[src/rtl/gpio_mmio_multi.sv]
// Memory-mapped GPIO output bank: N_CH channels, each committing bus data to its
// output only on the HITS-th separate entry to its address, with strobe, readback and control.
module gpio_mmio_multi #(
    parameter int                DATA_W    = 32,
    parameter int                ADDR_W    = 32,
    parameter int                N_CH      = 4,
    parameter logic [ADDR_W-1:0] BASE_ADDR = 32'h0000ABCD,
    parameter int                STRIDE    = 4,
    parameter int                HITS      = 2
) (
    input  logic                     clk,
    input  logic                     rst,
    input  logic [ADDR_W-1:0]        direccion,
    input  logic [DATA_W-1:0]        datos,
    input  logic                     we,
    output logic [N_CH*DATA_W-1:0]   salida,
    output logic [N_CH-1:0]          actualizado,
    output logic [DATA_W-1:0]        lectura,
    output logic [N_CH-1:0]          ocupado
);

    localparam int            CW   = $clog2(HITS) + 1;
    localparam logic [CW-1:0] LAST = CW'(HITS - 1);

    function automatic logic [ADDR_W-1:0] slot_addr(input int idx);
        return BASE_ADDR + ADDR_W'(idx * STRIDE);
    endfunction

    logic [DATA_W-1:0] salida_q [N_CH];
    logic [DATA_W-1:0] salida_d [N_CH];
    logic [CW-1:0]     cnt_q    [N_CH];
    logic [CW-1:0]     cnt_d    [N_CH];
    logic [N_CH-1:0]   prev_q, prev_d;
    logic [N_CH-1:0]   act_q, act_d;
    logic [DATA_W-1:0] lectura_q, lectura_d;

    logic [N_CH-1:0]   sel;
    logic [N_CH-1:0]   ent;
    logic              ctl;

    always_comb begin
        sel = '0;
        for (int i = 0; i < N_CH; i++) begin
            sel[i] = we && (direccion == slot_addr(i));
        end
        ent = sel & ~prev_q;
        ctl = we && (direccion == slot_addr(N_CH));
    end

    always_comb begin
        prev_d    = sel;
        act_d     = '0;
        lectura_d = '0;
        for (int i = 0; i < N_CH; i++) begin
            salida_d[i] = salida_q[i];
            cnt_d[i]    = cnt_q[i];
            // Readback samples the pre-commit value of the addressed channel.
            if (direccion == slot_addr(i)) begin
                lectura_d = salida_q[i];
            end
            if (ent[i]) begin
                if (cnt_q[i] == LAST) begin
                    salida_d[i] = datos;
                    cnt_d[i]    = '0;
                    act_d[i]    = 1'b1;
                end else begin
                    cnt_d[i] = cnt_q[i] + CW'(1);
                end
            end
        end
        // Control and channel addresses never coincide, so no commit competes with this.
        if (ctl) begin
            for (int i = 0; i < N_CH; i++) begin
                if (datos[0]) begin
                    cnt_d[i] = '0;
                end
                if (datos[1]) begin
                    salida_d[i] = '0;
                end
            end
        end
    end

    always_ff @(posedge clk) begin
        if (rst) begin
            prev_q    <= '0;
            act_q     <= '0;
            lectura_q <= '0;
            for (int i = 0; i < N_CH; i++) begin
                salida_q[i] <= '0;
                cnt_q[i]    <= '0;
            end
        end else begin
            prev_q    <= prev_d;
            act_q     <= act_d;
            lectura_q <= lectura_d;
            for (int i = 0; i < N_CH; i++) begin
                salida_q[i] <= salida_d[i];
                cnt_q[i]    <= cnt_d[i];
            end
        end
    end

    always_comb begin
        salida  = '0;
        ocupado = '0;
        for (int i = 0; i < N_CH; i++) begin
            salida[i*DATA_W +: DATA_W] = salida_q[i];
            ocupado[i]                 = (cnt_q[i] != '0);
        end
    end

    assign actualizado = act_q;
    assign lectura     = lectura_q;

endmodule

[config.mk]
export PLATFORM = asap7
export DESIGN_NAME = gpio_mmio_multi
export DESIGN_NICKNAME = d
export VERILOG_FILES = /design/src/rtl/gpio_mmio_multi.sv
export SDC_FILE = /design/constraint.sdc
export NUM_CORES = 1
export LEC_CHECK = 0
export BUFFER_PORTS_ARGS = -buffer_cell BUFx2_ASAP7_75t_R
export CORE_ASPECT_RATIO = 1.4
export CORE_MARGIN = 1.5
export CORE_UTILIZATION = 59
export CORNER = BC
export CTS_CLUSTER_SIZE = 24
export DETAILED_ROUTE_END_ITERATION = 8
export GPL_TIMING_DRIVEN = 0
export HOLD_SLACK_MARGIN = 6.0
export PLACE_DENSITY = 0.88
export SLEW_MARGIN = 20
export SYNTH_ARGS = -nofsm -noshare
export SYNTH_HDL_FRONTEND = slang
export SYNTH_SLANG_ARGS = --single-unit
[constraint.sdc]
# times in ps, capacitances in fF
create_clock -name clk -period 410 [get_ports clk]
set_input_delay 20.5 -clock clk [delete_from_list [all_inputs] [get_ports clk]]
set_output_delay 20.5 -clock clk [all_outputs]
set_load 5 [all_outputs]
[asap7_excerpts/config.mk]
# From asap7/config.mk (excerpt)
# A value set with ?= is a default, which the design's own settings replace.
export DONT_USE_CELLS          = *x1p*_ASAP7* *xp*_ASAP7*
export DONT_USE_CELLS          += SDF* ICG*
export PLACE_DENSITY ?= 0.60
export MIN_ROUTING_LAYER       ?= M2
export MIN_CLK_ROUTING_LAYER   ?= M4
export MAX_ROUTING_LAYER       ?= M7
[asap7_excerpts/tech.lef]
# From asap7/lef/asap7_tech_1x_201209.lef (excerpt)
LAYER M1
  TYPE ROUTING ;
  DIRECTION VERTICAL ;
  PITCH 0.036 ;
  WIDTH 0.018 ;
END M1
LAYER M2
  TYPE ROUTING ;
  DIRECTION HORIZONTAL ;
  WIDTH 0.018 ;
  PITCH 0.045 0.036 ;
END M2
LAYER M3
  TYPE ROUTING ;
  DIRECTION VERTICAL ;
  PITCH 0.036 ;
  WIDTH 0.018 ;
END M3
LAYER M4
  TYPE ROUTING ;
  DIRECTION HORIZONTAL ;
  PITCH 0.048 ;
  WIDTH 0.024 ;
END M4
LAYER M5
  TYPE ROUTING ;
  DIRECTION VERTICAL ;
  PITCH 0.048 ;
  WIDTH 0.024 ;
END M5
LAYER M6
  TYPE ROUTING ;
  DIRECTION HORIZONTAL ;
  PITCH 0.064 ;
  WIDTH 0.032 ;
END M6
LAYER M7
  TYPE ROUTING ;
  DIRECTION VERTICAL ;
  PITCH 0.064 ;
  WIDTH 0.032 ;
  TYPE ROUTING ;
  DIRECTION VERTICAL ;
END M7
# From asap7/lef/asap7sc7p5t_28_R_1x_220121a.lef (excerpt)
SITE asap7sc7p5t
  CLASS CORE ;
  SIZE 0.054 BY 0.270 ;
END asap7sc7p5t
[asap7_excerpts/setRC.tcl]
# From asap7/setRC.tcl (excerpt)
# kohm/um and fF/um, for estimates until the routed wires are extracted.
set_layer_rc -layer M2 -resistance 4.62311E-02 -capacitance 1.84542E-01
set_layer_rc -layer M3 -resistance 3.63251E-02 -capacitance 1.53955E-01
set_layer_rc -layer M4 -resistance 2.03083E-02 -capacitance 1.89434E-01
set_layer_rc -layer M5 -resistance 1.93005E-02 -capacitance 1.71593E-01
set_layer_rc -layer M6 -resistance 1.18619E-02 -capacitance 1.76146E-01
set_layer_rc -layer M7 -resistance 1.25311E-02 -capacitance 1.47030E-01
set_wire_rc -signal -resistance 3.23151E-02 -capacitance 1.73323E-01
set_wire_rc -clock -resistance 5.13971E-02 -capacitance 1.44549E-01
[asap7_excerpts/cells.lib]
/* Parts of the Liberty data used for synthesis and timing (excerpt, values as in the source).
   Cells: for some kinds of gate, the type with the most instances after synthesis (run 1). Some
   cells of the worst setup path after synthesis (run 1) are included. Some of that path's arcs have
   their delay table, with only the index points near the path's slews and loads. Where several
   tables fit an arc's edges, the slowest sets its delay; tables that set no delay on this path are
   left out. Further tables are examples, with their first few index points only. All files have the
   units and conditions of the first. Everything else is left out. */
/* asap7/lib/NLDM/asap7sc7p5t_AO_RVT_FF_nldm_211120.lib.gz */
library (asap7sc7p5t_AO_RVT_FF_nldm_211120) {
  delay_model : table_lookup;
  capacitive_load_unit (1,ff);
  leakage_power_unit : "1pW";
  time_unit : "1ps";
  voltage_unit : "1V";
  nom_temperature : 0;
  nom_voltage : 0.77;
  operating_conditions (PVT_0P77V_0C) {
    process : 1;
    temperature : 0;
    voltage : 0.77;
  }
  cell (AO21x1_ASAP7_75t_R) {
    area : 0.08748;
    leakage_power () {
      value : 82.0151;
    }
    pin (Y) {
      direction : output;
      function : "(A1 * A2) + (B)";
    }
    pin (A1) {
      direction : input;
      capacitance : 0.620008;
      rise_capacitance : 0.620008;
      fall_capacitance : 0.611597;
    }
    pin (A2) {
      direction : input;
      capacitance : 0.634173;
      rise_capacitance : 0.634173;
      fall_capacitance : 0.634001;
    }
    pin (B) {
      direction : input;
      capacitance : 0.634463;
      rise_capacitance : 0.626818;
      fall_capacitance : 0.634463;
    }
  }
}
/* asap7/lib/NLDM/asap7sc7p5t_INVBUF_RVT_FF_nldm_220122.lib.gz */
library (asap7sc7p5t_INVBUF_RVT_FF_nldm_211120) {
  lu_table_template (delay_template_7x7_x1) {
    variable_1 : input_net_transition;
    variable_2 : total_output_net_capacitance;
  }
  cell (BUFx6f_ASAP7_75t_R) {
    area : 0.1458;
    pin (Y) {
      direction : output;
      function : "A";
      timing () {
        related_pin : "A";
        timing_sense : positive_unate;
        timing_type : combinational;
        cell_fall (delay_template_7x7_x1) {
          index_1 ("10, 20");
          index_2 ("5.76, 11.52");
          values ( \
            "14.9841, 17.745", \
            "18.0847, 20.795" \
          );
        }
      }
    }
    pin (A) {
      direction : input;
      capacitance : 1.33316;
      rise_capacitance : 1.33316;
      fall_capacitance : 1.32962;
    }
  }
  cell (INVx1_ASAP7_75t_R) {
    area : 0.04374;
    leakage_power () {
      value : 32.6162;
    }
    pin (Y) {
      direction : output;
      function : "!A";
    }
    pin (A) {
      direction : input;
      capacitance : 0.683716;
      rise_capacitance : 0.683678;
      fall_capacitance : 0.683716;
    }
  }
}
/* asap7/lib/NLDM/asap7sc7p5t_OA_RVT_FF_nldm_211120.lib.gz */
library (asap7sc7p5t_OA_RVT_FF_nldm_211120) {
  lu_table_template (delay_template_7x7_x1) {
    variable_1 : input_net_transition;
    variable_2 : total_output_net_capacitance;
  }
  power_lut_template (power_template_7x7_x1) {
    variable_1 : input_transition_time;
    variable_2 : total_output_net_capacitance;
  }
  cell (OA211x2_ASAP7_75t_R) {
    area : 0.11664;
    leakage_power () {
      value : 109.87;
    }
    pin (Y) {
      direction : output;
      function : "(A1 * B * C) + (A2 * B * C)";
      timing () {
        related_pin : "B";
        timing_sense : positive_unate;
        timing_type : combinational;
        when : "(A1 * !A2 * C)";
        cell_rise (delay_template_7x7_x1) {
          index_1 ("10, 20, 40");
          index_2 ("1.44, 2.88");
          values ( \
            "21.0047, 23.8775", \
            "23.1398, 26.0131", \
            "26.4805, 29.3783" \
          );
        }
      }
      internal_power () {
        related_pin : "C";
        when : "(!A1 * A2 * B)";
        rise_power (power_template_7x7_x1) {
          index_1 ("5, 10");
          index_2 ("1.44, 2.88");
          values ( \
            "0.241871, 0.248194", \
            "0.239628, 0.245737" \
          );
        }
      }
    }
    pin (A1) {
      direction : input;
      capacitance : 0.541166;
      rise_capacitance : 0.536639;
      fall_capacitance : 0.541166;
    }
    pin (A2) {
      direction : input;
      capacitance : 0.570419;
      rise_capacitance : 0.570067;
      fall_capacitance : 0.570419;
    }
    pin (B) {
      direction : input;
      capacitance : 0.437017;
      rise_capacitance : 0.437017;
      fall_capacitance : 0.430291;
    }
    pin (C) {
      direction : input;
      capacitance : 0.447261;
      rise_capacitance : 0.447261;
      fall_capacitance : 0.439142;
    }
  }
}
/* asap7/lib/NLDM/asap7sc7p5t_SIMPLE_RVT_FF_nldm_211120.lib.gz */
library (asap7sc7p5t_SIMPLE_RVT_FF_nldm_250407) {
  lu_table_template (delay_template_7x7) {
    variable_1 : input_net_transition;
    variable_2 : total_output_net_capacitance;
  }
  cell (NAND2x1_ASAP7_75t_R) {
    area : 0.08748;
    cell_leakage_power : 73.0228;
    leakage_power () {
      value : 73.0228;
    }
    pin (Y) {
      direction : output;
      function : "(!A) + (!B)";
      timing () {
        related_pin : "B";
        timing_sense : negative_unate;
        timing_type : combinational;
        cell_rise (delay_template_7x7) {
          index_1 ("10, 20");
          index_2 ("0.72, 1.44, 2.88");
          values ( \
            "7.80387, 9.91639, 13.8902", \
            "10.0462, 12.84, 17.2648" \
          );
        }
      }
    }
    pin (A) {
      direction : input;
      capacitance : 1.07898;
      rise_capacitance : 1.07898;
      fall_capacitance : 1.04531;
    }
    pin (B) {
      direction : input;
      capacitance : 1.08055;
      rise_capacitance : 1.07894;
      fall_capacitance : 1.08055;
    }
  }
  cell (OR3x1_ASAP7_75t_R) {
    area : 0.08748;
    pin (Y) {
      direction : output;
      function : "(A) + (B) + (C)";
      timing () {
        related_pin : "B";
        timing_sense : positive_unate;
        timing_type : combinational;
        cell_fall (delay_template_7x7) {
          index_1 ("20, 40");
          index_2 ("1.44, 2.88");
          values ( \
            "25.0305, 29.2927", \
            "28.6273, 33.0291" \
          );
        }
      }
    }
    pin (A) {
      direction : input;
      capacitance : 0.653695;
      rise_capacitance : 0.653695;
      fall_capacitance : 0.652467;
    }
    pin (B) {
      direction : input;
      capacitance : 0.613187;
      rise_capacitance : 0.60146;
      fall_capacitance : 0.613187;
    }
    pin (C) {
      direction : input;
      capacitance : 0.646268;
      rise_capacitance : 0.633163;
      fall_capacitance : 0.646268;
    }
  }
  cell (OR4x1_ASAP7_75t_R) {
    area : 0.10206;
    pin (Y) {
      direction : output;
      function : "(A) + (B) + (C) + (D)";
      timing () {
        related_pin : "A";
        timing_sense : positive_unate;
        timing_type : combinational;
        cell_fall (delay_template_7x7) {
          index_1 ("5, 10, 20");
          index_2 ("0.72, 1.44, 2.88, 5.76");
          values ( \
            "21.6998, 24.5747, 29.284, 37.2037", \
            "22.7491, 25.6279, 30.3266, 38.2458", \
            "25.4538, 28.3186, 33.0125, 40.9382" \
          );
        }
      }
      timing () {
        related_pin : "D";
        timing_sense : positive_unate;
        timing_type : combinational;
        cell_fall (delay_template_7x7) {
          index_1 ("5, 10");
          index_2 ("0.72, 1.44, 2.88");
          values ( \
            "25.4774, 28.3551, 33.0621", \
            "26.2724, 29.148, 33.85" \
          );
        }
      }
    }
    pin (A) {
      direction : input;
      capacitance : 0.65693;
      rise_capacitance : 0.65693;
      fall_capacitance : 0.65538;
    }
    pin (B) {
      direction : input;
      capacitance : 0.613645;
      rise_capacitance : 0.602144;
      fall_capacitance : 0.613645;
    }
    pin (C) {
      direction : input;
      capacitance : 0.612334;
      rise_capacitance : 0.599666;
      fall_capacitance : 0.612334;
    }
    pin (D) {
      direction : input;
      capacitance : 0.630443;
      rise_capacitance : 0.61667;
      fall_capacitance : 0.630443;
    }
  }
  cell (OR5x1_ASAP7_75t_R) {
    area : 0.11664;
    pin (Y) {
      direction : output;
      function : "(A) + (B) + (C) + (D) + (E)";
      timing () {
        related_pin : "C";
        timing_sense : positive_unate;
        timing_type : combinational;
        cell_fall (delay_template_7x7) {
          index_1 ("10, 20, 40");
          index_2 ("2.88, 5.76, 11.52");
          values ( \
            "39.0094, 47.5047, 62.2355", \
            "40.7989, 49.2955, 64.0319", \
            "44.1566, 52.6885, 67.4474" \
          );
        }
      }
    }
    pin (A) {
      direction : input;
      capacitance : 0.56734;
      rise_capacitance : 0.56734;
      fall_capacitance : 0.565436;
    }
    pin (B) {
      direction : input;
      capacitance : 0.522478;
      rise_capacitance : 0.511084;
      fall_capacitance : 0.522478;
    }
    pin (C) {
      direction : input;
      capacitance : 0.520474;
      rise_capacitance : 0.508527;
      fall_capacitance : 0.520474;
    }
    pin (D) {
      direction : input;
      capacitance : 0.52088;
      rise_capacitance : 0.508005;
      fall_capacitance : 0.52088;
    }
    pin (E) {
      direction : input;
      capacitance : 0.561649;
      rise_capacitance : 0.547954;
      fall_capacitance : 0.561649;
    }
  }
}
/* asap7/lib/NLDM/asap7sc7p5t_SEQ_RVT_FF_nldm_220123.lib */
library (asap7sc7p5t_SEQ_RVT_FF_nldm_220123) {
  power_lut_template (passive_power_template_7x1) {
    variable_1 : input_transition_time;
  }
  cell (DFFHQNx1_ASAP7_75t_R) {
    area : 0.2916;
    leakage_power () {
      value : 150.698;
    }
    pin (QN) {
      direction : output;
      function : "IQN";
    }
    pin (CLK) {
      direction : input;
      capacitance : 0.52201;
      rise_capacitance : 0.517449;
      fall_capacitance : 0.52201;
      internal_power () {
        when : "(!D * !QN)";
        fall_power (passive_power_template_7x1) {
          index_1 ("5, 10, 20");
          values ( \
            "0.729938, 0.724046, 0.718802" \
          );
        }
      }
    }
    pin (D) {
      direction : input;
      capacitance : 0.62135;
      rise_capacitance : 0.62135;
      fall_capacitance : 0.619256;
    }
    ff (IQN,IQNN) {
      clocked_on : "CLK";
      next_state : "!D";
    }
  }
}
=== Word-level counts from Yosys, hierarchy flattened ===
Memories as Yosys holds them, arrays and structs flattened.
Cells that the tools add are included.

* Register bits after elaboration: 40
* RAM bits: 136
* Input port bits: 67
* Output and inout bits: 168
* Logic and storage cells: 93
* Memories kept: 2

* Add/sub/neg operators: 4
* Eq/ne operators: 9
* Muxes and demuxes: 45
* Bitwise gates (word level): 14
* Reduce and logical (&&, ||, !) cells: 13

{| class="wikitable"
|+ Memory list
! memory !! words !! width !! read ports !! clocked after memory_dff !! wr ports !! line !! RTL
|-
| salida_q || 4 || 32 || 4 || 0 || 4 || 29 || <nowiki>logic [DATA_W-1:0] salida_q [N_CH];</nowiki>
|-
| cnt_q || 4 || 2 || 4 || 0 || 4 || 31 || <nowiki>logic [CW-1:0] cnt_q [N_CH];</nowiki>
|}

{| class="wikitable"
|+ Operators with widths
! kind !! number
|-
| 32-bit two-way mux || 20
|-
| 32-bit by 16-bit == test with 1-bit output (second input constant) || 5
|-
| 128-bit two-way mux || 1
|-
| 2-bit two-way mux || 16
|-
| 2-bit by 1-bit adder with 2-bit output (second input constant) || 4
|-
| 2-bit by 1-bit == test with 1-bit output (second input constant) || 4
|-
| 8-bit two-way mux || 1
|-
| 1-bit OR || 8
|-
| 2-bit nonzero test || 4
|-
| 2-bit OR reduction || 4
|-
| 1-bit two-way mux || 7
|-
| 1-bit logical AND || 5
|-
| 4-bit AND || 1
|-
| 1-bit inverter || 4
|-
| 4-bit inverter || 1
|}

=== Longest topological paths before layout ===
Gate-level depths: netlist (run 1).

* Word-level depth: 7
* Depth in mapped cells: 9
* Gate-level depth less buffers: 6

=== Worst setup path before layout (run 1) ===
Ideal clock, no wire load.

* Path type: input port to flip-flop
* From: input direccion[18]
* To: memory salida_q[1][10]
* Arrival: 207.8 ps
* Required time: 394.8 ps
* Setup slack: 187.0 ps
* Stages on the path: 8
* Buffers on the path: 2
* Cells stage by stage: OR4x1 -> OR4x1 -> OR5x1 -> OR3x1 -> BUFx6f -> BUFx6f -> NAND2x1 -> OA211x2

{| class="wikitable"
|+ RTL lines
! what !! line !! RTL
|-
| start: declaration || 13 || <nowiki>input logic [ADDR_W-1:0] direccion,</nowiki>
|-
| end: declaration || 29 ||
|}

=== The excerpt's cells in the synthesized netlist (run 1) ===
{| class="wikitable"
|+ Instances and area
! cell type !! number !! total area (um^2)
|-
| INVx1 || 186 || 8.136
|-
| DFFHQNx1 || 176 || 51.322
|-
| NAND2x1 || 136 || 11.897
|-
| OA211x2 || 132 || 15.396
|-
| AO21x1 || 64 || 5.599
|-
| OR3x1 || 45 || 3.937
|-
| OR4x1 || 18 || 1.837
|-
| BUFx6f || 10 || 1.458
|-
| OR5x1 || 5 || 0.583
|-
| types not in the excerpt (15) || 192 || 19.173
|-
| total || 964 || 119.337
|}

=== Cell delays on the worst setup path before layout (run 1) ===
Ideal clock, no wire load.

* Path type: input port to flip-flop
* Input arrival: 20.5 ps

{| class="wikitable"
|+ Arc by arc
! cell type !! pins !! edges !! input slew (ps) !! fanout !! load capacitance (fF) !! arc delay (ps) !! output arrival (ps)
|-
| OR4x1 || D to Y || fall to fall || 0.0 || 2 || 1.31 || 27.0 || 47.5
|-
| OR4x1 || A to Y || fall to fall || 13.0 || 3 || 1.56 || 26.8 || 74.4
|-
| OR5x1 || C to Y || fall to fall || 14.3 || 5 || 3.71 || 42.2 || 116.6
|-
| OR3x1 || B to Y || fall to fall || 26.6 || 2 || 1.91 || 27.6 || 144.2
|-
| BUFx6f || A to Y || fall to fall || 14.6 || 10 || 9.91 || 18.4 || 162.6
|-
| BUFx6f || A to Y || fall to fall || 12.0 || 10 || 10.81 || 18.0 || 180.6
|-
| NAND2x1 || B to Y || fall to rise || 12.6 || 1 || 0.44 || 7.5 || 188.1
|-
| OA211x2 || B to Y || rise to rise || 11.7 || 1 || 0.62 || 19.7 || 207.8
|}

* Arrival: 207.8 ps
* Required time: 394.8 ps
* Setup slack: 187.0 ps

==> results of run 1 <==
## layout make-up
cell class | instances | area, um2 | share of cell area, %
multi-input combinational | 522 | 53.1 | 34.2
sequential | 176 | 51.3 | 33.1
timing repair buffer | 367 | 26.8 | 17.2
inverter | 187 | 8.19 | 5.28
buffer | 79 | 6.75 | 4.35
clock buffer | 26 | 5.00 | 3.22
tap | 122 | 3.56 | 2.29
clock inverter | 5 | 0.467 | 0.301
## state kept, by name (all words and copies together), names as in the netlist
name         cells
salida_q       128
lectura         32
cnt_q            8
actualizado      4
prev_q           4
## cells in the mapped netlist, drive strengths merged
cell type and n:
INV 187, OAI21 2, NAND2 136, AO221 32, DFFHQN 176, AND4 4, AO21 64, OR3 45
OR4 18, BUF 79, OR5 5, OA211 132, AND5 1, NOR2 6, AND2 1, AND3 3
OR2 37, AOI21 34, NOR3 1, XOR2 1
## stage by stage
stage                     area, um2  worst slack, ps  std cells  hold slack, ps
after CTS                       155              196       1483            6.05
final                           155              190       1484            7.63
after global placement          140              154       1319            39.6
after floorplan                 119              187        964            20.0
after detailed placement        140              153       1319            39.5
after global routing            155              189       1484            6.88
## worst max-delay path by stage
stage                       to  slack [ps]
2_1_floorplan  salida_q[1][10]         187
3_3_place_gp    salida_q[1][4]         154
3_5_place_dp   salida_q[0][14]         153
4_1_cts        salida_q[0][11]         196
5_1_grt        salida_q[0][11]         189
6_report       salida_q[0][11]         190
## cell families after synthesis
group | after synthesis | synth area share, %
buf+inv | 266 | 12.5
compound gates | 264 | 25.0
simple gates | 257 | 19.3
flops | 176 | 43.0
xor+xnor | 1 | 0.134
## what timing repair did
| action | 4_1_cts | 5_1_grt |
|---|---|---|
| hold buffers | 133 | 1 |
| endpoints found under the setup margin | 0 | 0 |
| endpoints found under the hold margin | 146 | 1 |
## worst max-delay path: stages
cell     delay (ps)
BUFx2            10
BUFx2            18
INVx2            15
OR4x1            29
BUFx3            20
OR5x1            36
OR2x2            20
BUFx3            21
BUFx3            28
NAND2x1          11
OA211x2          20
BUFx2            13
## metal layers
| metal | GRT usage [%] | routed length, um |
|---|---|---|
| M3 | 31.7 | 1820 |
| M7 | 0 | 0 |
| M2 | 26.5 | 1050 |
| M4 | 4.04 | 409 |
| M5 | 6.46 | 273 |
| M6 | 0 | 0 |
## where the power goes
part,leakage (nW),switching (mW),internal [mW]
sequential,29.1,0.0000000000188,0.647
combinational,69.6,0.0468,0.0405
clock,5.06,0.250,0.344
==> results.yml, run 1 <==
hold_path:
  hp-class: "input port to register"
  hp-start: "we"
  hold_depth: 5
  min_to: "actualizado[3]"
finish:
  layout-drive-gt1-share_pct: 47.7
  fill_cells: 923
  final_common_cell: "BUFx2"
  syn_to_final_growth_pct: 30.0
  diodes: 0
  finalNetCount: 1417
  final_cell_mix: "424 x BUFx2, 186 x INVx1, 176 x DFFHQNx1"
  utilization_pct: 78.6
place:
  portBuffers: 233
  dp_hpwl_mm: 2.47
  place_congestion: 0.572
timing:
  tightestPinTransition_ps: 60.7
  setup_viol: 0
  fin_crit_ps: 220
  max_freq_mhz: 4550
  rsz0062_at_grt: "no"
  hold_viol: 0
  relSlewSlack_pct: 81.0
  skew_ps: 3.60
  slew_viol_final: 0
  period_share_pct: 53.6
  fin_tns_setup_ps: 0
clock_tree:
  cts_max_level: 4
  cts_inserted_buffers: 17
  cts_resized: 0
  cts_root_buf: "BUFx4"
  postCtsSetupBuffers: 0
  path_clk_slew_ps: 12
  cts_sinks: 176
  cts_buffer_depth: 2
  tritoncts: "built"
  clkLatencyLatePin_ps: 64
logic_synthesis:
  synth_area_leader_cell: "DFFHQNx1"
  syn_avg_cell_area_um2: 0.124
  syn_area_um2: 119
  synth_area_leaders: "DFFHQNx1 43%, OA211x2 13%, NAND2x1 10%"
  syn-num-nets: 1031
  ys_seq_area_share_pct: 43.0
  synth_top_area_share_pct: 43.0
  synth_cell_types: 24
  syn_inst: 964
  ys_seq_elements: 176
  yosysWarningCount: 1
status:
  status: "finished clean"
pwr:
  power_density_mw_per_mm2: 8570
  total_power_mw: 1.33
  peakVddDrop_mv: 3.25
  p_leak_nw: 104
routing:
  first_pass_iters: 4
  vias_per_cell: 7.24
  ant_nets: 0
  drcViolationCount: 0
  drt-wirelength-per-cell_um: 2.39
  vias: 10700
  wl_mm: 3.55
  drtIter0Drc: 272
floorplanning:
  ios: 235
  die-height_um: 19.8
  die_area_um2: 298
  start_util_pct: 60.4
  core-area_um2: 197
  rows: 61
  die_x_um: 15.0
global_route:
  grt_pass1_vias: 10200
  overflow: 0
  grt_start_max_net_pins: 17
  grt_pass1_wl_mm: 5.31
  track_usage_pct: 14.1
critical_path:
  r2r_start: "prev_q[2]"
  crit_arrival_ps: 271
  cp_max_fo: 10
  required_ps: 461
  end_kind: "register"
  crit_start: "direccion[2]"
  r2r_slack_ps: 200
  reg2reg_depth: 9
  critPathKind: "input port to register"
  r2r-end: "salida_q[2][18]"
  worstSetupStartpointType: "input port"
flow_run:
  max_cap_viol_count: 0
No activity file was read; power rests on OpenSTA's default activity.
==> run 2: changes to the inputs <==
- ABC_AREA: unset -> 1
- CORE_UTILIZATION: 59 -> 56
- PLACE_DENSITY: 0.88 -> 0.83
- clock period: 410 -> 230 ps (I/O delays scaled with it)
==> results.yml, run 2 <==
status:
  status: "finished clean"
routing:
  wl_mm: 3.67
  drcViolationCount: 0
  vias: 11000
  ant_nets: 0
  first_pass_iters: 3
  drtIter0Drc: 144
  drt-wirelength-per-cell_um: 2.14
  vias_per_cell: 6.43
logic_synthesis:
  synth-main-ff-cell: "DFFHQNx1"
  syn_area_um2: 136
  yosysMostFrequentCell: "INVx1"
  synthArstFlopShare_pct: 0
  ys_seq_elements: 176
  synth_area_leaders: "DFFHQNx1 38%, OAI21x1 17%, NOR2x1 12%"
  synth_cell_types: 23
  synth_area_leader_cell: "DFFHQNx1"
  syn-num-nets: 1205
  syn_avg_cell_area_um2: 0.120
  yosysWarningCount: 1
  synth_top_area_share_pct: 37.6
  ys_seq_area_share_pct: 37.6
  ys_top_cells_by_count: "217 x INVx1, 194 x OAI21x1, 187 x NOR2x1"
  syn_inst: 1138
critical_path:
  end_kind: "register"
  cp_max_fo: 10
  required_ps: 286
  crit_arrival_ps: 264
  r2r_start: "cnt_q[0][0]"
  critPathKind: "register to register"
  worstSetupStartpointType: "register"
  crit_start: "cnt_q[0][0]"
  reg2reg_depth: 7
timing:
  skew_ps: 5.78
  period_share_pct: 90.6
  rsz0062_at_grt: "no"
  whs_ps: 10.0
  slew_viol_final: 0
  max_freq_mhz: 4800
  hold_viol: 0
  setup_viol: 0
  fin_crit_ps: 208
  tightestPinTransition_ps: 63.8
  relSlewSlack_pct: 80.1
finish:
  layout-drive-gt1-share_pct: 41.4
  final_common_cell: "BUFx2"
  largest_reg_flops: 128
  fill_cells: 1200
  final_cell_mix: "464 x BUFx2, 217 x INVx1, 194 x OAI21x1"
  syn_to_final_growth_pct: 28.6
  final_cell_area_um2: 176
  regMostFlops: "salida_q"
  finalNetCount: 1632
  diodes: 0
flow_run:
  max_cap_viol_count: 0
global_route:
  overflow: 0
  grt_start_max_net_pins: 17
  track_usage_pct: 13.0
  grt_pass1_vias: 10600
  grt_pass1_wl_mm: 5.61
floorplanning:
  core-area_um2: 238
  rows: 67
  start_util_pct: 57.3
  ios: 235
  die-height_um: 21.5
  die_area_um2: 348
  die_x_um: 16.2
clock_tree:
  cts_buffer_depth: 2
  path_clk_slew_ps: 12
  cts_inserted_buffers: 17
  postCtsSetupBuffers: 0
  tritoncts: "built"
  clkLatencyLatePin_ps: 66
  cts_root_buf: "BUFx4"
  cts_max_level: 4
  cts_sinks: 176
hold_path:
  hp-class: "input port to register"
  hold_depth: 6
  hp-start: "direccion[13]"
pwr:
  power_density_mw_per_mm2: 13300
  peakVddDrop_mv: 5.86
  p_leak_nw: 116
  total_power_mw: 2.33
place:
  placed_cell_area_um2: 157
  place_congestion: 0.557
  portBuffers: 233
  dp_hpwl_mm: 2.68
==> run 2: layer usage <==
metal | track usage [%] | share of wire, % | routed length [um] | up-vias
M2 | 24.0 | 32 | 1160 | 5843
M1 | - | - | - | 4346
M7 | 0 | 0 | 0 | -
M3 | 29.2 | 53 | 1930 | 659
M6 | 0 | 0 | 0 | 0
M5 | 4.27 | 5.0 | 182 | 0
M4 | 5.08 | 11 | 393 | 164
==> run 2: report_power, final <==
part           total [mW]   switching [mW]  internal (mW)
registers            1.15  0.0000000000390           1.15
clock network        1.03            0.450          0.576
logic               0.146           0.0820         0.0635
total                2.33            0.532           1.79
==> run 2: critical path: stages (launching register included) <==
cell and delay, ps:
DFFHQNx1 52, NOR2x1 21, NAND3x2 31, BUFx3 32, NOR2x1 11, BUFx2 15
AOI211x1 9, BUFx2 16
==> run 2: layout make-up <==
type / count / area [um2] / share of cell area [%]
plain buffers: 70 / 5.48 / 3.12
clock buffers: 26 / 4.77 / 2.72
clock inverters: 6 / 0.496 / 0.282
inverters: 219 / 9.61 / 5.47
multi-input cells: 673 / 70.2 / 40.0
flip-flops and latches: 176 / 51.3 / 29.2
well taps: 134 / 3.91 / 2.23
repair buffers: 408 / 29.7 / 16.9
==> run 2: what timing repair did <==
action	CTS	global route
setup endpoints to repair	0	2
hold buffers	175	0
endpoints found under the hold margin	176	0
resized for setup	0	1
==> run 2: metrics by stage <==
stage               utilization, %  cells  setup slack [ps]  TNS, ps
detailed placement            66.0   1505             -15.1    -1639
global placement              66.0   1505             -13.8    -1364
floorplan                        -   1138              24.3        0
global route                  73.6   1712              13.9        0
CTS                           73.6   1712              9.15        0
finish                        73.6   1712              21.6        0
==> run 2: worst paths after layout <==
kind	to	slack, ps
worst min-delay path	cnt_q[0][0]	10
worst max-delay path	salida_q[0][18]	22
worst max register to register	salida_q[0][18]	22
worst min register to register	actualizado[0]	43
==> run 2: cell families (layout without fill, tap and decap cells) <==
kind of cell / Yosys count / in the layout / share of synthesized area, %
AO/OA/AOI/OAI: 292 / 292 / 26.0
buffers and inverters: 289 / 729 / 11.1
flip-flops: 176 / 176 / 37.6
AND/OR/NAND/NOR: 381 / 381 / 25.4
